$ cat config.mk
export PLATFORM = asap7
export DESIGN_NAME = adder_check_monitor
export DESIGN_NICKNAME = d
export VERILOG_FILES = /design/src/rtl/adder_check_monitor.sv
export SDC_FILE = /design/constraint.sdc
export NUM_CORES = 1
export LEC_CHECK = 0
export BUFFER_PORTS_ARGS = -buffer_cell BUFx2_ASAP7_75t_R
export CAP_MARGIN = 40
export CORE_UTILIZATION = 40
export CORNER = BC
export CTS_BUF_LIST = BUFx8_ASAP7_75t_R
export DETAILED_ROUTE_END_ITERATION = 12
export PLACE_DENSITY = 0.72
export SLEW_MARGIN = 20
export SYNTH_ARGS = -nofsm -noshare
export SYNTH_HDL_FRONTEND = slang
export SYNTH_SLANG_ARGS = --single-unit
export TNS_END_PERCENT = 10
$ cat constraint.sdc
# times in ps, capacitances in fF
create_clock -name clk -period 414 [get_ports clk]
set_input_delay 41.4 -clock clk [delete_from_list [all_inputs] [get_ports clk]]
set_output_delay 41.4 -clock clk [all_outputs]
set_load 1 [all_outputs]
$ cat src/rtl/adder_check_monitor.sv
// adder_check_monitor
//   Result monitor sitting behind the 16-bit dual-adder checker. It counts
//   accepted check beats and mismatching beats over a bounded run, keeps a
//   sticky OR of every mismatch bit seen, and holds the operands and check
//   vector of the first failing beat for debug readout.
//
//   Optional build macro: ADDCHK_STOP_ON_ERR_EN
//     defined   -> the first mismatching beat in RUN ends the run (goes DONE)
//     undefined -> the run always continues to NUM_VEC beats (or forever if 0)
//
// Ports
//   clk, rst_n          clock, asynchronous active-low reset
//   start               pulse: zero stats and begin a run
//   clear               pulse: zero stats and return to IDLE (wins over start)
//   in_valid            check/operand beat present this cycle
//   in_a, in_b          operands that produced the check vector
//   check, checkcout    per-bit sum mismatch and carry-out mismatch
//   busy, done, pass    run status (pass = done with zero errors)
//   vec_count           accepted beats this run (saturating)
//   err_count           mismatching beats this run (saturating)
//   err_mask            sticky OR of {checkcout, check}
//   first_valid         first-failure capture held
//   first_a, first_b    operands of first failing beat
//   first_check         {checkcout, check} of first failing beat

// Saturating up-counter with synchronous clear; holds at all-ones.
module adder_check_sat_cnt #(
    parameter int W = 16
) (
    input  logic         clk,
    input  logic         rst_n,
    input  logic         clr,
    input  logic         inc,
    output logic [W-1:0] count
);
    always_ff @(posedge clk or negedge rst_n) begin
        if (!rst_n)
            count <= '0;
        else if (clr)
            count <= '0;
        else if (inc && (count != {W{1'b1}}))
            count <= count + 1'b1;
    end
endmodule

module adder_check_monitor #(
    parameter int WIDTH   = 16,
    parameter int CNT_W   = 16,
    parameter int NUM_VEC = 1000
) (
    input  logic             clk,
    input  logic             rst_n,
    input  logic             start,
    input  logic             clear,
    input  logic             in_valid,
    input  logic [WIDTH-1:0] in_a,
    input  logic [WIDTH-1:0] in_b,
    input  logic [WIDTH-1:0] check,
    input  logic             checkcout,
    output logic             busy,
    output logic             done,
    output logic             pass,
    output logic [CNT_W-1:0] vec_count,
    output logic [CNT_W-1:0] err_count,
    output logic [WIDTH:0]   err_mask,
    output logic             first_valid,
    output logic [WIDTH-1:0] first_a,
    output logic [WIDTH-1:0] first_b,
    output logic [WIDTH:0]   first_check
);
    typedef enum logic [1:0] {
        IDLE = 2'd0,
        RUN  = 2'd1,
        DONE = 2'd2
    } state_t;

`ifdef ADDCHK_STOP_ON_ERR_EN
    localparam bit STOP_ON_ERR = 1'b1;
`else
    localparam bit STOP_ON_ERR = 1'b0;
`endif

    localparam bit             BOUNDED  = (NUM_VEC != 0);
    // vec_count value seen on the edge that accepts the final beat. Since
    // NUM_VEC fits in CNT_W, vec_count has not saturated by then, so the
    // visible counter doubles as the run-length counter.
    localparam logic [CNT_W-1:0] LAST_CNT = BOUNDED ? CNT_W'(NUM_VEC - 1) : '0;

    state_t state, state_nxt;

    logic stats_clr;
    logic accept;
    logic mismatch;
    logic err_inc;
    logic last_beat;
    logic end_run;

    // start or clear both wipe the stats; a beat on a restart edge is dropped.
    assign stats_clr = start | clear;
    assign accept    = (state == RUN) & in_valid & ~stats_clr;
    assign mismatch  = (|check) | checkcout;
    assign err_inc   = accept & mismatch;
    assign last_beat = BOUNDED & (vec_count == LAST_CNT);
    assign end_run   = accept & (last_beat | (STOP_ON_ERR & mismatch));

    // ---------------------------------------------------------------- FSM
    always_ff @(posedge clk or negedge rst_n) begin
        if (!rst_n)
            state <= IDLE;
        else
            state <= state_nxt;
    end

    always_comb begin
        state_nxt = state;
        if (clear)
            state_nxt = IDLE;
        else if (start)
            state_nxt = RUN;
        else if (end_run)
            state_nxt = DONE;
    end

    // ---------------------------------------------------------- counters
    logic [1:0]            cnt_inc;
    logic [1:0][CNT_W-1:0] cnt_val;

    assign cnt_inc = {err_inc, accept};

    for (genvar g = 0; g < 2; g++) begin : g_cnt
        adder_check_sat_cnt #(.W(CNT_W)) u_cnt (
            .clk   (clk),
            .rst_n (rst_n),
            .clr   (stats_clr),
            .inc   (cnt_inc[g]),
            .count (cnt_val[g])
        );
    end

    assign vec_count = cnt_val[0];
    assign err_count = cnt_val[1];

    // --------------------------------------------- sticky mask / capture
    always_ff @(posedge clk or negedge rst_n) begin
        if (!rst_n) begin
            err_mask    <= '0;
            first_valid <= 1'b0;
            first_a     <= '0;
            first_b     <= '0;
            first_check <= '0;
        end else if (stats_clr) begin
            err_mask    <= '0;
            first_valid <= 1'b0;
            first_a     <= '0;
            first_b     <= '0;
            first_check <= '0;
        end else if (err_inc) begin
            err_mask <= err_mask | {checkcout, check};
            if (!first_valid) begin
                first_valid <= 1'b1;
                first_a     <= in_a;
                first_b     <= in_b;
                first_check <= {checkcout, check};
            end
        end
    end

    // ------------------------------------------------------ status flops
    // Status is registered from the next state so it lines up with the
    // counters. pass looks ahead at err_count: it is zero after this edge
    // only if it is zero now and this edge does not add an error.
    always_ff @(posedge clk or negedge rst_n) begin
        if (!rst_n) begin
            busy <= 1'b0;
            done <= 1'b0;
            pass <= 1'b0;
        end else begin
            busy <= (state_nxt == RUN);
            done <= (state_nxt == DONE);
            pass <= (state_nxt == DONE) & (err_count == '0) & ~err_inc;
        end
    end
endmodule
==> impl_results.md, run 1 <==
- TNS Setup: 0 ps
- Crit path kind: flop to flop
- Total of max-cap violations: 0
- CTS sink cnt: 104
- Antenna cell count: 0
- DIE AREA: 244 um^2
- Library cell contributing the largest single delay on the critical path: DFFASRHQNx1_ASAP7_75t_R
- CORE AREA: roughly 180 um^2
- Final setup skew: 2.97 ps
- RD Place Congestion: 0.542
- Area overhead of the layout relative to synthesis: 26.2%
- CTS tree: built
- Critical path launch point type: flop
- Post-Synthesis Mean Instance Area: between 0.1 and 0.15 um^2
- Worst relative slew slack: 0.627
- Transition time of the tightest slew-check pin: 119 ps
- Yosys warns: 1
- Top cells by area in the synthesized netlist: DFFASRHQNx1_ASAP7_75t_R, AO21x1_ASAP7_75t_R, INVx1_ASAP7_75t_R, AND3x1_ASAP7_75t_R, AND2x2_ASAP7_75t_R
- Worst path required time: 442 ps
- Post-CTS setup buffers: 0
- M3 demand-to-capacity share in global routing: 0.164
- Main flop type after synthesis: DFFASRHQNx1_ASAP7_75t_R
- Post-DR vias/cell: between 6 and 7
- Count of fill cells added during filler insertion: between 1000 and 1500
- Initial standard-cell utilization of the core: 0.406
- Wire length of the first global-routing pass: 2.67 mm
- Number of distinct library cells after synthesis: 30
- CTS H-tree lvls: 3
- Number of buffer and inverter instances along the worst setup path: 2
- Area share of the largest cell type after synthesis: 0.531
- I/O pins: 156
- Setup WS pre-CTS: 157 ps
- Core Util, Final: 0.512
- Fraction of layout instances using a drive strength above 1: 0.315
- Worst min-delay path category: input port to async pin
- Crit-path most repeated cell: OA21x2_ASAP7_75t_R
- Insertion delay of the later-clocked pin in the worst-skew pair: 42 ps
- Highest achievable clock rate: between 3000 and 4000 MHz
- Overall routing resource usage: 0.0843
- Total count of max-transition violations in the final report: 0
- Post-Synthesis Cell Area: between 70 and 80 um^2
- Timing startpoint of the critical path: state[0]$_DFF_PN0_
- Max rail drop VDD: roughly 0.0018 V
- Total number of vias: roughly 5700
- Async set-or-reset flop fraction in the synthesized netlist: 1.00
- Vias in the first global route: 5364
- Largest area contributor in the netlist: DFFASRHQNx1_ASAP7_75t_R
- Detailed Routing Iterations Pass 1: 4
- Endpoint kind of the worst setup timing path: flop
- Count of endpoints failing setup in the final report: 0
- Sequential element share of the synthesized area: 0.531
- Status: finished, final reports clean
- Largest fanout on the critical path: 46
- Critical path cell sequence: INVx1, AND4x1, OA21x2, BUFx3, AND5x1, OA21x2
- RSZ-0062 raised after global routing: no
- M4 Resource Use GR: 0.0196
- Final WL: about 1.7 mm
- HPWL Detailed: between 1 and 1.5 mm
- Clock input transition at the sequential cells of the worst setup and hold paths: approximately 15 ps
- Gate family responsible for the most delay along the worst path: simple AND/OR/NAND/NOR gates
- Initial DRC count: between 200 and 300
- Seq cells post-synth: 104
- Die Span Y: around 16 um
- Horizontal extent of the die: 15.6 um
- Final worst path period need: around 270 ps
- Average detailed-routed wire length per instance: 1.96 um
- Peak per-stage delay on the critical path: 52 ps
- Data arrival time of the critical path: 294 ps
- PnR worst setup slack: 148 ps
- Number of failing hold endpoints at the final stage: 0
- Finished Cell Area: 93.7 um^2
- Total power density per cell area: ~5700 nW/um^2
- Post-route fraction of the period consumed by the critical path: 0.643
- Max Buffers Root-to-Sink: 2
- Area after detailed placement: between 90 and 100 um^2
- Final Net Count: roughly 820
- Gate count after technology mapping: 517
- Routing usage on M2: 0.193
- Post-cts sizing count: 0
- ANT nets after route: 0
- Hold Slack: approximately 9.8 ps
- Number of placement rows: 50
- Buffer type at the clock tree root: BUFx8_ASAP7_75t_R
- Reg-to-reg critical path startpoint: state[0]$_DFF_PN0_
- Total CTS buffers: 9
- Pin count of the biggest net entering global routing: 55
- Port Buffers: approximately 160
- Grt ovf: 0
- DRC viols: 0
- Highest-utilization routing layer at the global route stage: M2
- Cts hold-fix bufs: 0
- Static leakage: 45.8 nW
layout by cell type (no fill, tap or decap):
cell                     count
AND2x2_ASAP7_75t_R          30
AND3x1_ASAP7_75t_R          47
AND4x1_ASAP7_75t_R           8
AND5x1_ASAP7_75t_R          10
AO21x1_ASAP7_75t_R          60
AO21x2_ASAP7_75t_R           2
AO31x2_ASAP7_75t_R           8
AO32x1_ASAP7_75t_R          17
AOI211x1_ASAP7_75t_R         1
AOI21x1_ASAP7_75t_R          3
BUFx16f_ASAP7_75t_R          2
BUFx2_ASAP7_75t_R          155
BUFx3_ASAP7_75t_R            3
BUFx6f_ASAP7_75t_R           1
BUFx8_ASAP7_75t_R           11
DFFASRHQNx1_ASAP7_75t_R    104
INVx1_ASAP7_75t_R          116
INVx2_ASAP7_75t_R            1
INVx3_ASAP7_75t_R            2
NOR2x1_ASAP7_75t_R           7
NOR2x2_ASAP7_75t_R           1
NOR3x1_ASAP7_75t_R           4
OA211x2_ASAP7_75t_R          4
OA21x2_ASAP7_75t_R           6
OA31x2_ASAP7_75t_R           1
OAI21x1_ASAP7_75t_R          6
OR2x2_ASAP7_75t_R            8
OR2x6_ASAP7_75t_R            1
OR3x1_ASAP7_75t_R           17
OR4x1_ASAP7_75t_R           17
OR5x1_ASAP7_75t_R            4
TIEHIx1_ASAP7_75t_R        104
XNOR2x2_ASAP7_75t_R          5
routing by layer:
| layer | share of wire | routed length, um |
|---|---|---|
| M7 | 0 | 0 |
| M6 | 0 | 0 |
| M5 | 0.061 | 104 |
| M4 | 0.081 | 137 |
| M3 | 0.49 | 830 |
| M2 | 0.37 | 628 |
cell usage after synthesis, drive strengths merged, types with 5 or more instances:
cell type  count
INV          115
DFFASRHQN    104
AO21          62
AND3          47
AND2          30
BUF           30
AO32          17
OR3           17
OR4           17
AND5          10
OR2            9
AND4           8
AO31           8
NOR2           8
OA21           6
OAI21          6
XNOR2          5
logic make-up (layout without fill, tap and decap cells):
| kind of cell | Yosys count | in the layout | share of synthesized area |
|---|---|---|---|
| XOR/XNOR | 5 | 5 | 0.0108 |
| other | 1 | 104 | 0.000589 |
| AND/OR/NAND/NOR | 154 | 154 | 0.197 |
| buffers and inverters | 145 | 291 | 0.102 |
| flip-flops | 104 | 104 | 0.531 |
| AO/OA/AOI/OAI | 108 | 108 | 0.159 |
where the power goes:
| group | total [mW] | internal (mW) | switching (mW) | leakage, nW |
|---|---|---|---|---|
| sequential | 0.218 | 0.216 | 0.00253 | 10.4 |
| combinational | 0.0619 | 0.0223 | 0.0395 | 33.5 |
| clock | 0.249 | 0.124 | 0.125 | 1.82 |
state kept, by name, indices dropped and copies added, names as in the netlist:
signal,cells
g_cnt.u_cnt.count,32
err_mask,17
first_check,17
first_a,16
first_b,16
state,2
busy,1
done,1
first_valid,1
pass,1
final timing paths:
path	end	slack (ps)	depth (start not counted)
max	g_cnt[1].u_cnt.count[13]$_DFFE_PN0P_	148	6
min	first_a[8]$_DFFE_PN0P_	10	1
max reg2reg	g_cnt[1].u_cnt.count[13]$_DFFE_PN0P_	148	6
min reg2reg	g_cnt[0].u_cnt.count[15]$_DFFE_PN0P_	44	1
max in group asynchronous	g_cnt[1].u_cnt.count[3]$_DFFE_PN0P_	329	2
min in group clk	first_a[11]$_DFFE_PN0P_	11	2
cell type report:
cell class | instances | area [um^2] | area share
Clock buffer | 11 | 1.92 | 0.0205
Clock inverter | 4 | 0.248 | 0.00264
Inverter | 115 | 5.03 | 0.0537
Multi-Input combinational cell | 267 | 27.3 | 0.291
Sequential cell | 104 | 39.4 | 0.421
Tap cell | 100 | 2.92 | 0.0311
Tie cell | 104 | 4.55 | 0.0485
Timing Repair Buffer | 161 | 12.3 | 0.132
stage by stage:
stage | total power, mW | instances
after detailed placement | 0.284 | 850
after floorplan | 0.255 | 620
after global routing | 0.547 | 866
after global placement | 0.283 | 849
final | 0.530 | 866
after CTS | 0.532 | 865
No activity file was read; power rests on OpenSTA's default activity.
==> inputs of run 2 (changes only) <==
PLACE_DENSITY = 0.75   (was 0.72)
clock period = 221 ps   (was 414 ps; I/O delays follow)
==> impl_results.md, run 2 (same netlist as run 1, synthesis figures left out) <==
- Number of placement rows: 50 (unchanged)
- Area overhead of the layout relative to synthesis: 33.7% (was 26.2%)
- Total power density per cell area: 9930 nW/um^2 (was 5650 nW/um^2)
- Status: finished, final reports clean (unchanged)
- Part of the total power dissipated in combinational logic: 0.140 (was 0.117)
- CTS tree: built (unchanged)
- Max Buffers Root-to-Sink: 2 (unchanged)
- Crit path kind: flop to flop (unchanged)
- Total number of vias: 6005 (was 5717)
- Peak per-stage delay on the critical path: 44 ps (was 52 ps)
- DRC viols: 0 (unchanged)
- Worst min-delay path category: input port to flop (was input port to async pin)
- Average detailed-routed wire length per instance: 1.84 um (was 1.96 um)
- DP Cell Count: 874 (was 850)
- Port Buffers: 155 (unchanged)
- Internal portion of total power: 659 uW (was 362 uW)
- RSZ-0062 raised after global routing: no (unchanged)
- Highest achievable clock rate: 4790 MHz (was 3760 MHz)
- Fraction of layout instances using a drive strength above 1: 0.377 (was 0.315)
- Clock input transition at the sequential cells of the worst setup and hold paths: 15 ps (about the same)
- Antenna cell count: 0 (unchanged)
- ANT nets after route: 0 (unchanged)
- Post-route fraction of the period consumed by the critical path: 0.944 (was 0.643)
- Wire length of the first global-routing pass: 2.74 mm (was 2.67 mm)
- Largest fanout on the critical path: 11 (was 46)
- HPWL Detailed: 1.23 mm (about the same)
- CTS H-tree lvls: 3 (unchanged)
- DIE AREA: 244 um^2 (unchanged)
- I/O pins: 156 (unchanged)
- Grt ovf: 0 (unchanged)
- Initial standard-cell utilization of the core: 0.406 (unchanged)
- Gate family responsible for the most delay along the worst path: simple AND/OR/NAND/NOR gates (unchanged)
- Number of buffer and inverter instances along the worst setup path: 0 (was 2)
- Worst path required time: 250 ps (was 442 ps)
- Number of flip-flops in the largest register: 32 (unchanged)
- Worst relative slew slack: 0.607 (was 0.627)
- Worst reg2reg setup slack: 12 ps (was 148 ps)
- Final Net Count: 892 (was 816)
- Reported net switching power: 327 uW (was 168 uW)
- PnR Total Power: 986 uW (was 530 uW)
- Total count of max-transition violations in the final report: 0 (unchanged)
- Buffer type at the clock tree root: BUFx8_ASAP7_75t_R (unchanged)
- Non-filler instance count after layout: 943 (was 866)
- Static leakage: 51.1 nW (was 45.8 nW)
- Leading registers by flop count: g_cnt.u_cnt.count: 32 flops, err_mask: 17 flops, first_check: 17 flops (unchanged)
- Highest-count cells in the layout ignoring fill and taps: BUFx2_ASAP7_75t_R, INVx1_ASAP7_75t_R, DFFASRHQNx1_ASAP7_75t_R, TIEHIx1_ASAP7_75t_R, AO21x1_ASAP7_75t_R (unchanged)
- Count of endpoints failing setup in the final report: 0 (unchanged)
- Top reg by flops: g_cnt.u_cnt.count (unchanged)
- Final worst path period need: 209 ps (was 266 ps)
- Endpoint kind of the worst setup timing path: flop (unchanged)
- Clock Power Share: 0.447 (was 0.471)
- Die Span Y: 15.6 um (unchanged)
- Insertion delay of the later-clocked pin in the worst-skew pair: 43 ps (was 42 ps)
- Part of the power in registers: 0.413 (was 0.412)
- Horizontal extent of the die: 15.6 um (unchanged)
- Pin count of the biggest net entering global routing: 84 (was 55)
- Final setup skew: 2.99 ps (was 2.97 ps)
- Detailed Routing Iterations Pass 1: 3 (was 4)
- Transition time of the tightest slew-check pin: 126 ps (was 119 ps)
- TNS Setup: 0 ps (unchanged)
- Total CTS buffers: 9 (unchanged)
- Post-DR vias/cell: 6.37 (was 6.60)
- Critical path launch point type: flop (unchanged)
- Data arrival time of the critical path: 237 ps (was 294 ps)
- Library cell contributing the largest single delay on the critical path: DFFASRHQNx1_ASAP7_75t_R (unchanged)
- Total of max-cap violations: 0 (unchanged)
- Number of failing hold endpoints at the final stage: 0 (unchanged)
- RD Place Congestion: 0.552 (was 0.542)
- Commonest non-fill, non-tap cell in the layout: BUFx2_ASAP7_75t_R (unchanged)
- Switching Fraction: 0.332 (was 0.316)
- Critical path cell sequence: OR5x1, OR3x1, NOR2x2, OA31x2, OA21x2 (was INVx1, AND4x1, OA21x2, BUFx3, AND5x1, OA21x2)
- Vias in the first global route: 5536 (was 5364)
- CORE AREA: 183 um^2 (unchanged)
- Max rail drop VDD: 0.00353 V (was 0.00180 V)
- Initial DRC count: 133 (was 252)
- Overall routing resource usage: 0.0861 (was 0.0843)
- CTS sink cnt: 104 (unchanged)
- Final WL: 1.73 mm (was 1.70 mm)
[run 2: final timing paths]
path / from / to / depth (start not counted)
worst max-delay path: g_cnt[1].u_cnt.count[3]$_DFFE_PN0P_ / g_cnt[1].u_cnt.count[13]$_DFFE_PN0P_ / 5
worst min-delay path: in_a[13] / first_a[13]$_DFFE_PN0P_ / 3
worst max register to register: g_cnt[1].u_cnt.count[3]$_DFFE_PN0P_ / g_cnt[1].u_cnt.count[13]$_DFFE_PN0P_ / 5
worst min register to register: g_cnt[0].u_cnt.count[15]$_DFFE_PN0P_ / g_cnt[0].u_cnt.count[15]$_DFFE_PN0P_ / 1
max in group asynchronous: rst_n / err_mask[2]$_DFFE_PN0P_ / 4
min in group asynchronous: rst_n / first_a[7]$_DFFE_PN0P_ / 4
[run 2: layout make-up]
class,instances,area [um^2]
Fill cell,968,83.7
Sequential cell,104,39.4
Multi-Input combinational cell,267,27.4
Timing Repair Buffer,237,18.0
Inverter,115,5.03
Tie cell,104,4.55
Tap cell,100,2.92
Clock buffer,9,1.57
Clock inverter,7,0.467
[run 2: power by group through the flow]
stage	Clock [mW]	Combinational [mW]	Sequential [mW]
final	0.441	0.138	0.407
after global routing	0.468	0.146	0.407
after detailed placement	0	0.116	0.418
after floorplan	0	0.0603	0.418
after global placement	0	0.116	0.418
after CTS	0.448	0.138	0.408
[run 2: layer usage]
metal / wire length [um] / track usage
M2: 633 / 0.196
M3: 838 / 0.172
M4: 171 / 0.0242
M5: 89 / 0.0306
M6: 0 / 0
M7: 0 / 0
[run 2: per-stage QoR]
stage               area [um^2]  worst slack [ps]  hold slack, ps   util
global route               99.3              6.59            1.86  0.543
detailed placement         93.4              3.24            23.6  0.510
global placement           93.4              7.37            24.9  0.510
finish                     99.3              12.3            3.40  0.543
CTS                        99.3              13.2            2.67  0.543
floorplan                  78.8              5.01            5.20      -
[run 2: worst register-to-register path: stages, from the launching register on]
cell	delay, ps
DFFASRHQNx1_ASAP7_75t_R	44
OR5x1_ASAP7_75t_R	38
OR3x1_ASAP7_75t_R	42
NOR2x2_ASAP7_75t_R	27
OA31x2_ASAP7_75t_R	28
OA21x2_ASAP7_75t_R	16
[run 2: timing repair]
| action | 4_1_cts | 5_1_grt |
|---|---|---|
| gates resized for setup | 1 | 0 |
| hold buffers | 53 | 0 |
| setup endpoints to repair | 1 | 0 |
| endpoints found under the hold margin | 54 | 0 |
| setup buffers | 0 | 0 |
==> inputs of run 3 (changes only) <==
CELL_PAD_IN_SITES_DETAIL_PLACEMENT = 1   (was not set)
CELL_PAD_IN_SITES_GLOBAL_PLACEMENT = 1   (was not set)
CORE_UTILIZATION = 39   (was 40)
PLACE_DENSITY = 0.87   (was 0.75)
==> impl_results.md, run 3 (same netlist as run 1, synthesis figures left out) <==
- Average detailed-routed wire length per instance: 2.05 um (was 1.84 um)
- Wire length on M4: 147 um (was 171 um)
- Total count of max-transition violations in the final report: 0 (unchanged)
- Number of placement rows: 50 (unchanged)
- Critical path cell sequence: OR5x1, OR3x1, NOR2x1, OA31x2, OA21x2 (was OR5x1, OR3x1, NOR2x2, OA31x2, OA21x2)
- Total CTS buffers: 9 (unchanged)
- Final Net Count: 889 (was 892)
- Gate family responsible for the most delay along the worst path: simple AND/OR/NAND/NOR gates (unchanged)
- Grt ovf: 0 (unchanged)
- Insertion delay of the later-clocked pin in the worst-skew pair: 43 ps (about the same)
- Total M3 wirelength after detailed routing: 988 um (was 838 um)
- CTS tree: built (unchanged)
- Area overhead of the layout relative to synthesis: 33.2% (was 33.7%)
- ANT nets after route: 0 (unchanged)
- Detailed Routing Iterations Pass 1: 4 (was 3)
- Final worst path period need: 210 ps (was 209 ps)
- Initial standard-cell utilization of the core: 0.400 (was 0.406)
- Clock input transition at the sequential cells of the worst setup and hold paths: 15 ps (about the same)
- HPWL Detailed: 1.36 mm (was 1.23 mm)
- Highest-count cells in the layout ignoring fill and taps: BUFx2_ASAP7_75t_R, INVx1_ASAP7_75t_R, DFFASRHQNx1_ASAP7_75t_R, TIEHIx1_ASAP7_75t_R, AO21x1_ASAP7_75t_R (unchanged)
- Endpoint kind of the worst setup timing path: flop (unchanged)
- Max rail drop VDD: 0.00354 V (was 0.00353 V)
- Post-cts sizing count: 0 (was 1)
- Library cell contributing the largest single delay on the critical path: DFFASRHQNx1_ASAP7_75t_R (unchanged)
- Length in cells of the worst reg-to-reg path: 5 (unchanged)
- Post-DR vias/cell: 6.51 (was 6.37)
- Final setup skew: 3.29 ps (was 2.99 ps)
- Final WL: 1.92 mm (was 1.73 mm)
- Core Util, Final: 0.533 (was 0.543)
- Reg-to-reg critical path startpoint: g_cnt[1].u_cnt.count[3]$_DFFE_PN0P_ (unchanged)
- Static leakage: 50.7 nW (was 51.1 nW)
- Highest achievable clock rate: 4760 MHz (was 4790 MHz)
- Sink of the worst hold path: first_b[15]$_DFFE_PN0P_ (was first_a[13]$_DFFE_PN0P_)
- DRT M2 WL: 686 um (was 633 um)
- Port Buffers: 155 (unchanged)
- Count of endpoints failing setup in the final report: 0 (unchanged)
- Transition time of the tightest slew-check pin: 88.9 ps (was 126 ps)
- Total power density per cell area: 9880 nW/um^2 (was 9930 nW/um^2)
- I/O pins: 156 (unchanged)
- Data arrival time of the critical path: 238 ps (was 237 ps)
- Number of flip-flops in the largest register: 32 (unchanged)
- CTS sink cnt: 104 (unchanged)
- Horizontal extent of the die: 15.8 um (was 15.6 um)
- Worst path required time: 250 ps (about the same)
- Pin count of the biggest net entering global routing: 84 (unchanged)
- Worst reg2reg setup slack: 11 ps (was 12 ps)
- Commonest non-fill, non-tap cell in the layout: BUFx2_ASAP7_75t_R (unchanged)
- Timing startpoint of the critical path: g_cnt[1].u_cnt.count[3]$_DFFE_PN0P_ (unchanged)
- Post-route fraction of the period consumed by the critical path: 0.950 (was 0.944)
- Peak per-stage delay on the critical path: 44 ps (about the same)
- Total number of vias: 6118 (was 6005)
- DRC viols: 0 (unchanged)
- Number of buffer and inverter instances along the worst setup path: 0 (unchanged)
- Worst relative slew slack: 0.722 (was 0.607)
- Worst hold path cell count: 3 (unchanged)
- Fraction of layout instances using a drive strength above 1: 0.371 (was 0.377)
- Count of fill cells added during filler insertion: 1367 (was 968)
- RSZ-0062 raised after global routing: no (unchanged)
- RD Place Congestion: 0.541 (was 0.552)
- CORE AREA: 186 um^2 (was 183 um^2)
- Buffer type at the clock tree root: BUFx8_ASAP7_75t_R (unchanged)
- DIE AREA: 250 um^2 (was 244 um^2)
- Overall routing resource usage: 0.0945 (was 0.0861)
- Vias in the first global route: 6111 (was 5536)
- Number of failing hold endpoints at the final stage: 0 (unchanged)
- Die Span Y: 15.8 um (was 15.6 um)
- CTS H-tree lvls: 3 (unchanged)
- Largest fanout on the critical path: 11 (unchanged)
- Top reg by flops: g_cnt.u_cnt.count (unchanged)
- Crit path kind: flop to flop (unchanged)
- Leading registers by flop count: g_cnt.u_cnt.count: 32 flops, err_mask: 17 flops, first_check: 17 flops (unchanged)
- Initial DRC count: 141 (was 133)
- Antenna cell count: 0 (unchanged)
- Critical path launch point type: flop (unchanged)
- Capture point of the worst reg-to-reg path: g_cnt[1].u_cnt.count[13]$_DFFE_PN0P_ (unchanged)
- Total of max-cap violations: 0 (unchanged)
- Critical hold path startpoint: in_b[15] (was in_a[13])
- Max Buffers Root-to-Sink: 2 (unchanged)
- Wire length of the first global-routing pass: 3.04 mm (was 2.74 mm)
- TNS Setup: 0 ps (unchanged)
- Status: finished, final reports clean (unchanged)
- Worst min-delay path category: input port to flop (unchanged)
==> run 3: changes by cell type in the layout (fill, tap and decap cells not counted), sizes merged <==
cell,before,now
BUF,246,243
==> run 3: metal layers <==
| layer | track usage | up-vias |
|---|---|---|
| M1 | - | 2256 |
| M2 | 0.200 | 3405 |
| M3 | 0.205 | 351 |
| M4 | 0.0191 | 104 |
| M5 | 0.0350 | 2 |
| M6 | 0 | 0 |
| M7 | 0 | - |
==> run 3: area by class of cell <==
type / count / area, um^2 / share of cell area
multi-input cells: 267 / 27.3 / 0.276
well taps: 100 / 2.92 / 0.0295
flip-flops and latches: 104 / 39.4 / 0.398
repair buffers: 234 / 17.8 / 0.180
tie cells: 104 / 4.55 / 0.0459
inverters: 115 / 5.03 / 0.0508
clock buffers: 9 / 1.57 / 0.0159
clock inverters: 7 / 0.394 / 0.00398
==> run 3: power by group <==
part           leakage [nW]  total, mW  internal, mW  switching [mW]
combinational          38.8      0.139        0.0564          0.0829
clock                  1.58      0.431         0.195           0.236
sequential             10.4      0.408         0.404         0.00316
total                  50.7      0.978         0.656           0.322
==> run 3: worst max path at each step <==
stage,depth (start not counted),endpoint
2_1_floorplan,8,g_cnt[1].u_cnt.count[13]$_DFFE_PN0P_
3_3_place_gp,5,g_cnt[1].u_cnt.count[13]$_DFFE_PN0P_
3_5_place_dp,5,g_cnt[1].u_cnt.count[13]$_DFFE_PN0P_
4_1_cts,5,g_cnt[1].u_cnt.count[13]$_DFFE_PN0P_
5_1_grt,5,g_cnt[1].u_cnt.count[13]$_DFFE_PN0P_
6_report,5,g_cnt[1].u_cnt.count[13]$_DFFE_PN0P_
==> run 3: per-stage QoR <==
step / hold slack (ps) / cell area, um^2 / instances / total power, mW / setup WS [ps]
2_1_floorplan: 5.20 / 78.8 / 620 / 0.478 / 5.01
3_3_place_gp: 35.7 / 93.2 / 872 / 0.535 / 17.0
3_5_place_dp: 35.5 / 93.2 / 872 / 0.536 / 15.3
4_1_cts: 0.630 / 98.9 / 939 / 0.986 / 11.7
5_1_grt: 1.34 / 99.0 / 940 / 1.01 / 7.15
6_report: 3.86 / 99.0 / 940 / 0.978 / 11.1
==> run 3: worst reg2reg max path: stages (launching register included) <==
cell and delay [ps]:
DFFASRHQNx1_ASAP7_75t_R 44, OR5x1_ASAP7_75t_R 39, OR3x1_ASAP7_75t_R 34, NOR2x1_ASAP7_75t_R 34, OA31x2_ASAP7_75t_R 31, OA21x2_ASAP7_75t_R 16
==> run 3: repair_timing <==
| item | CTS | global route |
|---|---|---|
| hold endpoints to repair | 73 | 1 |
| hold buffers | 51 | 1 |
| setup buffers | 0 | 0 |
